$ cat src/rtl/imem_loader.sv
// rtl/imem_loader.sv - boot-time byte-stream loader for the instruction memory.
// Optional trailer checksum enabled by defining IMEM_LOADER_CHECKSUM_EN.
module imem_loader #(
  parameter int unsigned WIDTH      = 32,
  parameter int unsigned ADDR_WIDTH = 32,
  parameter logic [31:0] NUM        = 32'h0000_4000,
  parameter logic [31:0] BASE_WORD  = 32'h0000_0C00
) (
  input  logic                  clk,
  input  logic                  rst,
  input  logic                  in_valid,
  input  logic [7:0]            in_data,
  output logic                  in_ready,
  output logic                  mem_we,
  output logic [ADDR_WIDTH-1:0] mem_addr,
  output logic [WIDTH-1:0]      mem_wdata,
  output logic                  cpu_hold,
  output logic                  done,
  output logic                  error,
  output logic [31:0]           words_written
);

`ifdef IMEM_LOADER_CHECKSUM_EN
  typedef enum logic [2:0] {S_HDR, S_LOAD, S_WRITE, S_CHK, S_DONE, S_ERR} state_t;
`else
  typedef enum logic [2:0] {S_HDR, S_LOAD, S_WRITE, S_DONE, S_ERR} state_t;
`endif

  localparam logic [31:0] MAX_WORDS = NUM - BASE_WORD;

  state_t                state_q, state_d;
  logic [31:0]           count_q, count_d;
  logic [23:0]           asm_q, asm_d;
  logic [1:0]            bcnt_q, bcnt_d;
  logic [31:0]           ww_q, ww_d;
  logic [ADDR_WIDTH-1:0] mem_addr_q, mem_addr_d;
  logic [WIDTH-1:0]      mem_wdata_q, mem_wdata_d;
  logic                  in_ready_q, in_ready_d;
  logic                  mem_we_q, mem_we_d;
  logic                  cpu_hold_q, cpu_hold_d;
  logic                  done_q, done_d;
  logic                  error_q, error_d;
`ifdef IMEM_LOADER_CHECKSUM_EN
  logic [31:0]           sum_q, sum_d;
`endif

  logic                  accept;
  logic                  last_byte;
  logic [31:0]           shifted;
  logic [31:0]           hdr_word;
  logic [ADDR_WIDTH-1:0] word_addr;

  always_comb begin
    accept    = in_valid && in_ready_q;
    last_byte = accept && (bcnt_q == 2'd3);
    shifted   = {asm_q, in_data};
    hdr_word  = {count_q[23:0], in_data};
    word_addr = ADDR_WIDTH'((BASE_WORD + ww_q) << 2);

    state_d     = state_q;
    count_d     = count_q;
    asm_d       = asm_q;
    bcnt_d      = accept ? bcnt_q + 2'd1 : bcnt_q;
    ww_d        = ww_q;
    mem_addr_d  = mem_addr_q;
    mem_wdata_d = mem_wdata_q;
`ifdef IMEM_LOADER_CHECKSUM_EN
    sum_d       = sum_q;
`endif

    case (state_q)
      S_HDR: begin
        if (accept) begin
          count_d = hdr_word;
          if (last_byte) begin
            if (hdr_word > MAX_WORDS) begin
              state_d = S_ERR;
            end else if (hdr_word == 32'd0) begin
`ifdef IMEM_LOADER_CHECKSUM_EN
              state_d = S_CHK;
`else
              state_d = S_DONE;
`endif
            end else begin
              state_d = S_LOAD;
            end
          end
        end
      end
      S_LOAD: begin
        if (accept) begin
          asm_d = shifted[23:0];
          if (last_byte) begin
            state_d     = S_WRITE;
            mem_addr_d  = word_addr;
            mem_wdata_d = WIDTH'(shifted);
          end
        end
      end
      S_WRITE: begin
        ww_d = ww_q + 32'd1;
`ifdef IMEM_LOADER_CHECKSUM_EN
        sum_d = sum_q + 32'(mem_wdata_q);
        state_d = (ww_d == count_q) ? S_CHK : S_LOAD;
`else
        state_d = (ww_d == count_q) ? S_DONE : S_LOAD;
`endif
      end
`ifdef IMEM_LOADER_CHECKSUM_EN
      S_CHK: begin
        if (accept) begin
          asm_d = shifted[23:0];
          if (last_byte) begin
            state_d = (shifted == sum_q) ? S_DONE : S_ERR;
          end
        end
      end
`endif
      default: state_d = state_q;
    endcase

    // Outputs are registered images of the next state, so they line up with it.
    in_ready_d = (state_d == S_HDR) || (state_d == S_LOAD)
`ifdef IMEM_LOADER_CHECKSUM_EN
                 || (state_d == S_CHK)
`endif
                 ;
    mem_we_d   = (state_d == S_WRITE);
    done_d     = (state_d == S_DONE);
    error_d    = (state_d == S_ERR);
    cpu_hold_d = (state_d != S_DONE);
  end

  always_ff @(posedge clk) begin
    if (rst) begin
      state_q     <= S_HDR;
      count_q     <= '0;
      asm_q       <= '0;
      bcnt_q      <= '0;
      ww_q        <= '0;
      mem_addr_q  <= '0;
      mem_wdata_q <= '0;
      in_ready_q  <= 1'b1;
      mem_we_q    <= 1'b0;
      cpu_hold_q  <= 1'b1;
      done_q      <= 1'b0;
      error_q     <= 1'b0;
`ifdef IMEM_LOADER_CHECKSUM_EN
      sum_q       <= '0;
`endif
    end else begin
      state_q     <= state_d;
      count_q     <= count_d;
      asm_q       <= asm_d;
      bcnt_q      <= bcnt_d;
      ww_q        <= ww_d;
      mem_addr_q  <= mem_addr_d;
      mem_wdata_q <= mem_wdata_d;
      in_ready_q  <= in_ready_d;
      mem_we_q    <= mem_we_d;
      cpu_hold_q  <= cpu_hold_d;
      done_q      <= done_d;
      error_q     <= error_d;
`ifdef IMEM_LOADER_CHECKSUM_EN
      sum_q       <= sum_d;
`endif
    end
  end

  assign in_ready      = in_ready_q;
  assign mem_we        = mem_we_q;
  assign mem_addr      = mem_addr_q;
  assign mem_wdata     = mem_wdata_q;
  assign cpu_hold      = cpu_hold_q;
  assign done          = done_q;
  assign error         = error_q;
  assign words_written = ww_q;

endmodule

$ cat config.mk
export PLATFORM = ihp-sg13g2
export DESIGN_NAME = imem_loader
export DESIGN_NICKNAME = d
export VERILOG_FILES = /design/src/rtl/imem_loader.sv
export SDC_FILE = /design/constraint.sdc
export NUM_CORES = 1
export LEC_CHECK = 0
export BUFFER_PORTS_ARGS = -buffer_cell sg13g2_buf_2
export CAP_MARGIN = 25
export CORE_ASPECT_RATIO = 1.4
export CORE_UTILIZATION = 55
export CTS_CLUSTER_DIAMETER = 80
export CTS_CLUSTER_SIZE = 8
export DETAILED_ROUTE_END_ITERATION = 8
export GPL_TIMING_DRIVEN = 0
export PLACE_DENSITY = 0.87
export SLEW_MARGIN = 20
export SYNTH_ARGS = -nofsm -noshare
export SYNTH_HDL_FRONTEND = slang
export SYNTH_SLANG_ARGS = --single-unit
$ cat constraint.sdc
create_clock -name clk -period 2.42 [get_ports clk]
set_clock_uncertainty 0.1 [all_clocks]
set_input_delay 0.242 -clock clk [delete_from_list [all_inputs] [get_ports clk]]
set_output_delay 0.242 -clock clk [all_outputs]
set_load 0.02 [all_outputs]
# == Word-level counts from Yosys, hierarchy flattened ==
# Cells that the tools add are included.
# op_classes
n_addsub,3
multipliers,0
div_mod_pow,0
magnitude_cmp,1
n_eq_ne,9
shifts,0
n_mux,8
n_bitwise,0
reduce_logical,9
# ops
op,count
$add 32x1->32 const B,1
$eq 32x32->1,1
$gt 32x14->1 const B,1
$logic_not 32->1,1
$add 12x30->30 const A,1
$mux 3,5
$eq 3x2->1 const B,3
$pmux 3 s3,1
$eq 3x1->1 const B,2
$logic_not 3->1,2
$mux 2,2
$reduce_and 2->1,2
$eq 3x3->1 const B,1
$ne 3x2->1 const B,1
$reduce_and 3->1,1
$add 2x1->2 const B,1
$eq 2x2->1 const B,1
$logic_and 1x1->1,2
$logic_or 1x1->1,1
# word_totals
regBits,160
latchBits,0
ram_bits,0
rom_bits,0
input_bits,11
out_inout_bits,101
wordCells,42
mem_count,0

# == Logic depth before layout (Yosys ltp) ==
# Gate-level depths: netlist of the first run.
# logic_depth
depth_word,8
depth_mapped,11
depth_no_buf,8

# == Worst setup path after synthesis of the first run ==
# No wires, ideal clock.
# synth_path
path_kind,reg-to-reg
from,"register ww_q[3], in the netlist words_written[3]"
to,"register done_q, in the netlist done"
setup_time_ps,117
t_arrival_ps,1628
slack_ps,575
path_stages_with_launch,12
path_buffers,3
period_less_slack_ps,1845
cell_sequence,dfrbpq_1 buf_8 and4_1 buf_8 and3_2 buf_8 nand4_1 xnor2_1 or4_1 or4_1 o21ai_1 and2_1
# synth_via
elab_chain_cells,5
# synth_rtl
item,line_no,source
from (decl),35,"logic [31:0] ww_q, ww_d;"
from (signal assigned),156,ww_q <= ww_d;
$add 32x1->32,101,ww_d = ww_q + 32'd1;
$eq 32x32->1,106,state_d = (ww_d == count_q) ? S_DONE : S_LOAD;
$mux 2,106,
$pmux 3 s3,71,case (state_q)
$eq 3x2->1,129,done_d = (state_d == S_DONE);
to (signal assigned),162,done_q <= done_d;
to (decl),41,"logic done_q, done_d;"
# Every way passes these cells.
# A chain may end at the register's enable or synchronous reset.

# == Worst setup path in the final report of the first run ==
# layout_path
from,"register ww_q[10], in the netlist words_written[10]"
to,"register done_q, in the netlist done"
# The elaborated chain is that of the path after synthesis.

==> impl_metrics.csv, run 1 <==
group,metric,value,unit
final_layout,nNetsFinal,1377,
timing,drv_fanout,1,
pwr,seqPwrFrac,0.545,
yosys,ys_ff_latch,160,
final_layout,regArea,7840,sq um
yosys,netlist_area,15500,sq um
worst_setup_path,cp_data_arrival_time,2510,ps
drt,route.detailed.drc,0,
yosys,yosys.area.top_type,"dfrbpq_1",
pwr,power.density,335,nW/um^2
timing,post-route-period-util,0.973,
worst_hold_path,hold_path_class,"primary input to register",
drt,via_count,7967,
worst_setup_path,critPathMaxFanout,8,
pwr,comb_power_share,0.026,
global_routing,overflow,0,
floorplan,dieArea,41400,sq um
worst_setup_path,crit_chain,"buf_4 > buf_1 > nand4_1 > buf_2 > nor2_2 > and4_1 > mux2_1 > or4_1 > or4_1 > o21ai_1 > buf_2 > and2_1",
yosys,synth_area_leaders,"dfrbpq_1 50%, nand2_1 11%, a21oi_1 6.8%, nor2_1 4.6%, xnor2_1 4.4%",
timing,final_max_slew_viol_count,0,
placement,portBuffers,108,
clock_tree,cts_buffer_depth,3,
floorplan,io_pins,112,
clock_tree,cts_root_buf,"buf_8",
floorplan,core_region_area,27800,sq um
final_layout,layout-drive-gt1-share,0.151,
final_layout,final_area,19800,sq um
worst_setup_path,crit_family,"simple AND/OR/NAND/NOR gates",
global_routing,grt_pass1_vias,7742,
drt,ant_nets,0,
floorplan,num_tap_cells,0,
drt,first_iter_violations,626,
pwr,power,6.63,mW
pwr,power_frac_clock,0.428,
worst_setup_path,critical_path_buf_inv_count,4,
timing,whs,41.2,ps
clock_tree,cts_sinks,160,
drt,vias_per_cell,5.84,
pwr,p_int,5.61,mW
timing,relSlewSlack,0.705,
pwr,p_leak,634,nW
yosys,syn_avg_cell_area,15.9,sq um
timing,hold_viol,0,
yosys,ys_types,35,
final_layout,area_delta_synth_final,27.6,%
final_layout,diodes,0,
yosys,syn_inst,975,
job,max_cap_violations,0,
floorplan,start_util,0.558,
final_layout,final-instance-count-excl-fill,1364,
floorplan,die_x,177,um
clock_tree,clk_latency,370,ps
floorplan,floorplan.rows,52,
final_layout,fillCellCount,1257,
worst_setup_path,path_class,"register to register",
pwr,switching_share,0.153,
clock_tree,cts_made_buffers,49,
global_routing,grt_max_degree,17,
drt,route.metal4.wl,3480,um
worst_setup_path,crit_path_start_kind,"register",
drt,metal3WireLength,12900,um
placement,dp.cells,1298,
clock_tree,path_clk_slew,30,ps
global_routing,antenna_found_initial,0,
pwr,peakVddDrop,5.41,mV
placement,dp_hpwl,28000,um
yosys,ys_seq_area_frac,0.505,
clock_tree,cts_tree,"built",
placement,place_area,18100,sq um
final_layout,multi_input_area,6580,sq um
worst_setup_path,slowest_stage,"and4_1",
status,status,"finished with violations",
pwr,p_switching,1.02,mW
floorplan,die_h,234,um
global_routing,grt_pass1_wl,55500,um
timing,post-route-min-period,2350,ps
yosys,synthMostInstantiatedCell,"nand2_1",
yosys,yosys_warnings,1,
drt,dr.pass1.iters,5,
yosys,synth_top_cell_area_share,0.505,
yosys,synth_common_cells,"231 x nand2_1, 160 x dfrbpq_1, 117 x a21oi_1, 99 x nor2_1, 67 x buf_1",
yosys,yosys_most_used_dff,"dfrbpq_1",
drt,routedWlPerCell,26.6,um
global_routing,grt_use_total,0.119,
worst_setup_path,critPathRequiredTime,2570,ps
timing,worst_pin_slew,740,ps
timing,setup_viol,0,
worst_setup_path,end_kind,"register",
clock_tree,ctsHtreeMaxLevel,5,
status,violations,"fanout limit",
drt,metal2_length,19800,um
placement,gp_congestion,0.513,
worst_setup_path,max_stage_delay,250,ps
drt,postRouteWirelength,36300,um
timing,timing.fmax,425,MHz
==> state kept, by name, summed over array words and instances, names as in the netlist <==
register and cells:
bcnt_q 2, in_ready 1, count_q 32, cpu_hold 1
words_written 32, asm_q 24, mem_wdata 32, error 1
mem_addr 30, mem_we 1, state_q 3, done 1
==> through the flow <==
| step | util | worst slack, ps | setup TNS (ps) |
|---|---|---|---|
| floorplan | - | 575 | 0 |
| global placement | 0.635 | 166 | 0 |
| detailed placement | 0.649 | -128 | -365 |
| CTS | 0.709 | 4.63 | 0 |
| global route | 0.712 | -28.5 | -28.7 |
| finish | 0.712 | 65.8 | 0 |
==> timing repair <==
item / CTS / global route
gates resized for setup: 1 / 2
endpoints found under the hold margin: 22 / 0
setup buffers: 3 / 6
setup endpoints to repair: 4 / 4
hold buffers: 8 / 0
pin swaps: 2 / 7
==> tightest hold or removal path: cells and delay by family <==
| family | cells | cell delay, ps |
|---|---|---|
| XOR/XNOR | 1 | 80 |
| AND/OR/NAND/NOR | 2 | 90 |
| buffers and inverters | 1 | 60 |
==> power groups by stage <==
stage          logic (mW)  clock network (mW)  registers [mW]
6_report            0.174                2.84            3.62
5_1_grt             0.193                2.96            3.62
4_1_cts             0.164                2.85            3.61
3_5_place_dp        0.156                   0            3.64
3_3_place_gp        0.141                   0            3.64
2_1_floorplan       0.103                   0            3.64
==> layout by cell type (no fill, tap or decap), types with 4 or more instances in the layout <==
cell type / Yosys / layout
a21oi_1: 117 / 117
and2_1: 7 / 7
and3_1: 8 / 8
and4_1: 7 / 7
buf_1: 67 / 124
buf_16: 0 / 16
buf_2: 8 / 120
buf_4: 13 / 16
buf_8: 13 / 46
dfrbpq_1: 160 / 160
dlygate4sd3_1: 0 / 8
inv_1: 10 / 10
mux2_1: 9 / 9
nand2_1: 231 / 231
nand2b_1: 14 / 14
nand3_1: 33 / 33
nand4_1: 15 / 15
nor2_1: 99 / 98
nor2b_1: 5 / 5
nor3_1: 25 / 25
nor4_1: 11 / 10
o21ai_1: 6 / 6
or2_1: 4 / 4
or4_1: 6 / 6
tiehi: 1 / 160
xnor2_1: 47 / 47
xor2_1: 39 / 39
==> logic make-up after synthesis <==
family	Yosys count	share of synthesized area
other	2	0.000935
buffers and inverters	111	0.0714
XOR/XNOR	86	0.0804
multiplexers	9	0.0105
flip-flops	160	0.505
AND/OR/NAND/NOR	475	0.253
AO/OA/AOI/OAI	132	0.0792
==> final cells by class <==
| type | instances | area share |
|---|---|---|
| multi-input combinational | 702 | 0.332 |
| timing repair buffer | 180 | 0.0810 |
| inverter | 10 | 0.00275 |
| clock buffer | 49 | 0.0759 |
| tie | 162 | 0.0594 |
| sequential | 160 | 0.396 |
| buffer | 101 | 0.0532 |
==> routing by layer <==
layer	track usage	part of all wire	vias to the layer above
Metal2	0.332	0.55	3613
Metal1	-	-	3951
Metal5	0	0.0019	-
Metal4	0.0186	0.096	11
Metal3	0.147	0.36	392
==> final timing paths <==
path,start,end,slack (ps),depth (start not counted)
min reg2reg,mem_wdata[22],mem_wdata[22],200,2
max reg2reg,words_written[10],done,70,12
max,words_written[10],done,70,12
min,in_valid,bcnt_q[1],40,4
Note: power is estimated with default switching activity, not from simulation.
==> run 2, diff against run 1 <==
==> constraint.sdc (replaced) <==
create_clock -name clk -period 2.42 [get_ports clk]
set_clock_uncertainty 0.1 [all_clocks]
set_input_delay 0.363 -clock clk [delete_from_list [all_inputs] [get_ports clk]]
set_output_delay 0.363 -clock clk [all_outputs]
set_load 0.01 [all_outputs]
==> impl_metrics.csv, run 2 (synthesis results as in run 1) <==
group,metric,value,unit
status,status,"finished with violations",
status,violations,"fanout limit",
timing,whs,109,ps
pwr,power.density,337,nW/um^2
floorplan,num_tap_cells,0,
drt,route.detailed.drc,0,
placement,dp.cells,1298,
clock_tree,cts_buffer_depth,3,
drt,routedWlPerCell,26.7,um
worst_setup_path,end_kind,"register",
worst_setup_path,critPathMaxFanout,8,
timing,drv_fanout,1,
clock_tree,clk_latency,370,ps
worst_setup_path,critPathRequiredTime,2580,ps
placement,place_area,18100,sq um
floorplan,start_util,0.558,
global_routing,grt_use_total,0.118,
pwr,peakVddDrop,5.41,mV
timing,post-route-min-period,2360,ps
drt,ant_nets,0,
worst_setup_path,path_class,"register to register",
clock_tree,cts_tree,"built",
worst_setup_path,crit_path_start_kind,"register",
final_layout,layout-drive-gt1-share,0.152,
floorplan,io_pins,112,
drt,via_count,7886,
drt,dr.pass1.iters,4,
final_layout,final-instance-count-excl-fill,1356,
placement,dp_slack,-128,ps
drt,postRouteWirelength,36200,um
final_layout,final_common_cell,"nand2_1",
clock_tree,cts_sinks,160,
clock_tree,path_clk_slew,30,ps
pwr,power,6.62,mW
global_routing,grt_pass1_wl,55200,um
clock_tree,cts_root_buf,"buf_8",
drt,first_iter_violations,604,
placement,dp_hpwl,28000,um
floorplan,floorplan.rows,52,
placement,portBuffers,108,
clock_tree,cts_made_buffers,49,
final_layout,nNetsFinal,1369,
global_routing,overflow,0,
final_layout,area_delta_synth_final,26.8,%
floorplan,dieArea,41400,sq um
worst_hold_path,hold_path_class,"primary input to register",
timing,relSlewSlack,0.704,
timing,tns,0,ps
floorplan,die_h,234,um
global_routing,grt_max_degree,17,
floorplan,core_region_area,27800,sq um
timing,worst_pin_slew,742,ps
placement,gp_congestion,0.513,
timing,final_max_slew_viol_count,0,
timing,timing.fmax,423,MHz
global_routing,antenna_found_initial,0,
final_layout,final_cell_mix,"231 x nand2_1, 160 x dfrbpq_1, 160 x tiehi, 124 x buf_1, 120 x buf_2",
timing,hold_viol,0,
floorplan,die_x,177,um
job,max_cap_violations,0,
final_layout,fin_util,0.707,
final_layout,final_area,19700,sq um
pwr,p_leak,638,nW
clock_tree,ctsHtreeMaxLevel,5,
timing,post-route-period-util,0.976,
timing,setup_viol,0,
global_routing,grt_pass1_vias,7716,
drt,vias_per_cell,5.82,
timing,setup_slack,58.5,ps
final_layout,diodes,0,
worst_setup_path,cp_data_arrival_time,2520,ps
## run 2: layout make-up
type	count	area [sq um]
buffer	101	1050
clock buffer	49	1500
fill	1275	8150
inverter	10	54.4
multi-input combinational	702	6580
sequential	160	7840
tie	162	1180
timing repair buffer	172	1470
## run 2: critical path, cell delays in order, from the launching register on
cell	delay [ps]
dfrbpq_1	190
buf_4	110
buf_1	210
nand4_1	170
buf_2	130
nor2_2	160
and4_1	250
mux2_1	190
or4_1	180
or4_1	210
o21ai_1	100
buf_2	140
and2_1	90
## run 2: power breakdown
part	internal [mW]	switching [mW]
Clock	1.96	0.883
Combinational	0.0464	0.118
Sequential	3.60	0.0142
## run 2: layer usage
metal	global-route usage	vias up	routed length, um
Metal3	0.148	365	13100
Metal1	-	3940	-
Metal4	0.0186	9	3370
Metal5	0	-	49
Metal2	0.329	3572	19700
## run 2: final timing paths
| kind | endpoint | cells after the start | from | slack [ps] |
|---|---|---|---|---|
| worst max-delay path | done | 12 | words_written[10] | 60 |
| worst max register to register | done | 12 | words_written[10] | 60 |
| worst min register to register | mem_wdata[22] | 2 | mem_wdata[22] | 190 |
| worst min-delay path | count_q[6] | 3 | in_data[6] | 110 |
## run 2: what timing repair did
| item | in CTS | in global routing |
|---|---|---|
| gates resized for setup | 1 | 2 |
| endpoints found under the hold margin | 0 | 0 |
| setup buffers | 3 | 6 |
| pin swaps | 2 | 7 |
| hold buffers | 0 | 0 |
| endpoints found under the setup margin | 4 | 4 |
==> run 3, diff against run 2 <==
- CORE_UTILIZATION: 55 -> 47
- PLACE_DENSITY: 0.87 -> 0.77
==> impl_metrics.csv, run 3 (synthesis results as in run 1) <==
group,metric,value,unit
final_layout,fin_util,0.607,
final_layout,final-instance-count-excl-fill,1354,
drt,dr.pass1.iters,4,
timing,timing.fmax,429,MHz
placement,gp_congestion,0.519,
placement,dp_hpwl,28100,um
global_routing,grt_use_total,0.103,
pwr,p_int,5.61,mW
final_layout,layout-drive-gt1-share,0.151,
worst_setup_path,cp_data_arrival_time,2490,ps
status,status,"finished with violations",
clock_tree,cts_sinks,160,
worst_hold_path,hold_path_class,"primary input to register",
drt,via_count,7730,
clock_tree,cts_made_buffers,49,
placement,portBuffers,108,
status,violations,"fanout limit",
timing,setup_viol,0,
global_routing,grt_max_degree,17,
timing,hold_viol,0,
global_routing,overflow,0,
clock_tree,cts_buffer_depth,3,
global_routing,metal3_usage,0.136,
final_layout,diodes,0,
final_layout,fillCellCount,1743,
worst_setup_path,path_class,"register to register",
drt,vias_per_cell,5.71,
final_layout,final_cell_mix,"231 x nand2_1, 160 x dfrbpq_1, 160 x tiehi, 124 x buf_1, 118 x buf_2",
pwr,comb_power_share,0.024,
pwr,peakVddDrop,6.66,mV
floorplan,die_h,250,um
clock_tree,cts_tree,"built",
global_routing,grt_use_metal2,0.284,
pwr,p_switching,1.02,mW
clock_tree,clk_latency,370,ps
pwr,seqPwrFrac,0.546,
timing,drv_fanout,1,
timing,rsz0062_at_grt,"false",
floorplan,dieArea,47200,sq um
final_layout,final_common_cell,"nand2_1",
timing,worst_pin_slew,808,ps
drt,routedWlPerCell,26.4,um
worst_setup_path,critPathRequiredTime,2580,ps
clock_tree,path_clk_slew,20,ps
floorplan,num_tap_cells,0,
placement,dp.cells,1298,
worst_setup_path,end_kind,"register",
pwr,power,6.62,mW
pwr,p_leak,902,nW
pwr,power.density,337,nW/um^2
pwr,power_frac_clock,0.430,
timing,post-route-period-util,0.964,
job,max_cap_violations,0,
clock_tree,ctsHtreeMaxLevel,5,
timing,final_max_slew_viol_count,0,
global_routing,antenna_found_initial,0,
floorplan,floorplan.rows,56,
global_routing,grt_pass1_wl,54400,um
floorplan,start_util,0.479,
floorplan,io_pins,112,
timing,post-route-min-period,2330,ps
worst_setup_path,critPathMaxFanout,8,
drt,route.detailed.drc,0,
pwr,switching_share,0.153,
clock_tree,cts_root_buf,"buf_8",
drt,first_iter_violations,569,
final_layout,area_delta_synth_final,26.6,%
global_routing,grt_pass1_vias,7660,
drt,postRouteWirelength,35800,um
floorplan,die_x,189,um
worst_setup_path,crit_path_start_kind,"register",
final_layout,nNetsFinal,1367,
floorplan,core_region_area,32400,sq um
timing,tns,0,ps
timing,relSlewSlack,0.678,
global_routing,gr-usage-metal4,0.00988,
global_routing,top_usage_layer,"Metal2",
drt,ant_nets,0,
[run 3: cell types whose count changed in the layout (fill, tap and decap cells not counted)]
| cell | before | now |
|---|---|---|
| buf_2 | 120 | 118 |
[run 3: final timing paths]
kind                          start       endpoint  slack, ps  depth (start not counted)
setup / recovery  words_written[12]           done         90                         11
hold / removal           in_data[0]       asm_q[0]        110                          3
setup reg to reg  words_written[12]           done         90                         11
hold reg to reg           asm_q[22]  mem_wdata[30]        190                          2
[run 3: layout make-up]
cell class | instances | area (sq um) | area share
sequential | 160 | 7840 | 0.399
multi-input combinational | 702 | 6580 | 0.335
clock buffer | 49 | 1500 | 0.0765
timing repair buffer | 170 | 1460 | 0.0740
tie | 162 | 1180 | 0.0598
buffer | 101 | 1050 | 0.0536
inverter | 10 | 54.4 | 0.00277
[run 3: power groups by stage]
stage	sequential (mW)	clock [mW]	combinational, mW
3_3_place_gp	3.64	0	0.142
5_1_grt	3.61	2.98	0.183
6_report	3.62	2.84	0.162
2_1_floorplan	3.64	0	0.103
3_5_place_dp	3.64	0	0.156
4_1_cts	3.61	2.87	0.157
[run 3: layer usage]
layer | share of wire | up-vias | wire, um
Metal1 | - | 3912 | -
Metal3 | 0.38 | 327 | 13700
Metal2 | 0.54 | 3484 | 19300
Metal5 | 0.0013 | - | 48
Metal4 | 0.077 | 7 | 2740
[run 3: timing repair]
action,4_1_cts,5_1_grt
setup buffers,3,4
hold buffers,0,0
pin swaps,2,3
resized for setup,1,2
endpoints found under the hold margin,0,0
endpoints found under the setup margin,4,4
[run 3: through the flow]
stage / area [sq um] / hold slack (ps) / setup WS (ps)
final: 19700 / 113 / 87.3
after global routing: 19700 / 87.4 / 0.111
after CTS: 19600 / 86.9 / 48.2
after detailed placement: 18100 / 183 / -135
after global placement: 17700 / 185 / 150
after floorplan: 16700 / 173 / 575
[run 3: critical path, cell delays in order (launching register included)]
cell,delay [ps]
dfrbpq_1,180
buf_4,100
buf_1,220
nand4_1,240
nor2_2,210
and4_1,260
mux2_1,190
or4_1,170
or4_1,210
o21ai_1,100
buf_2,140
and2_1,90
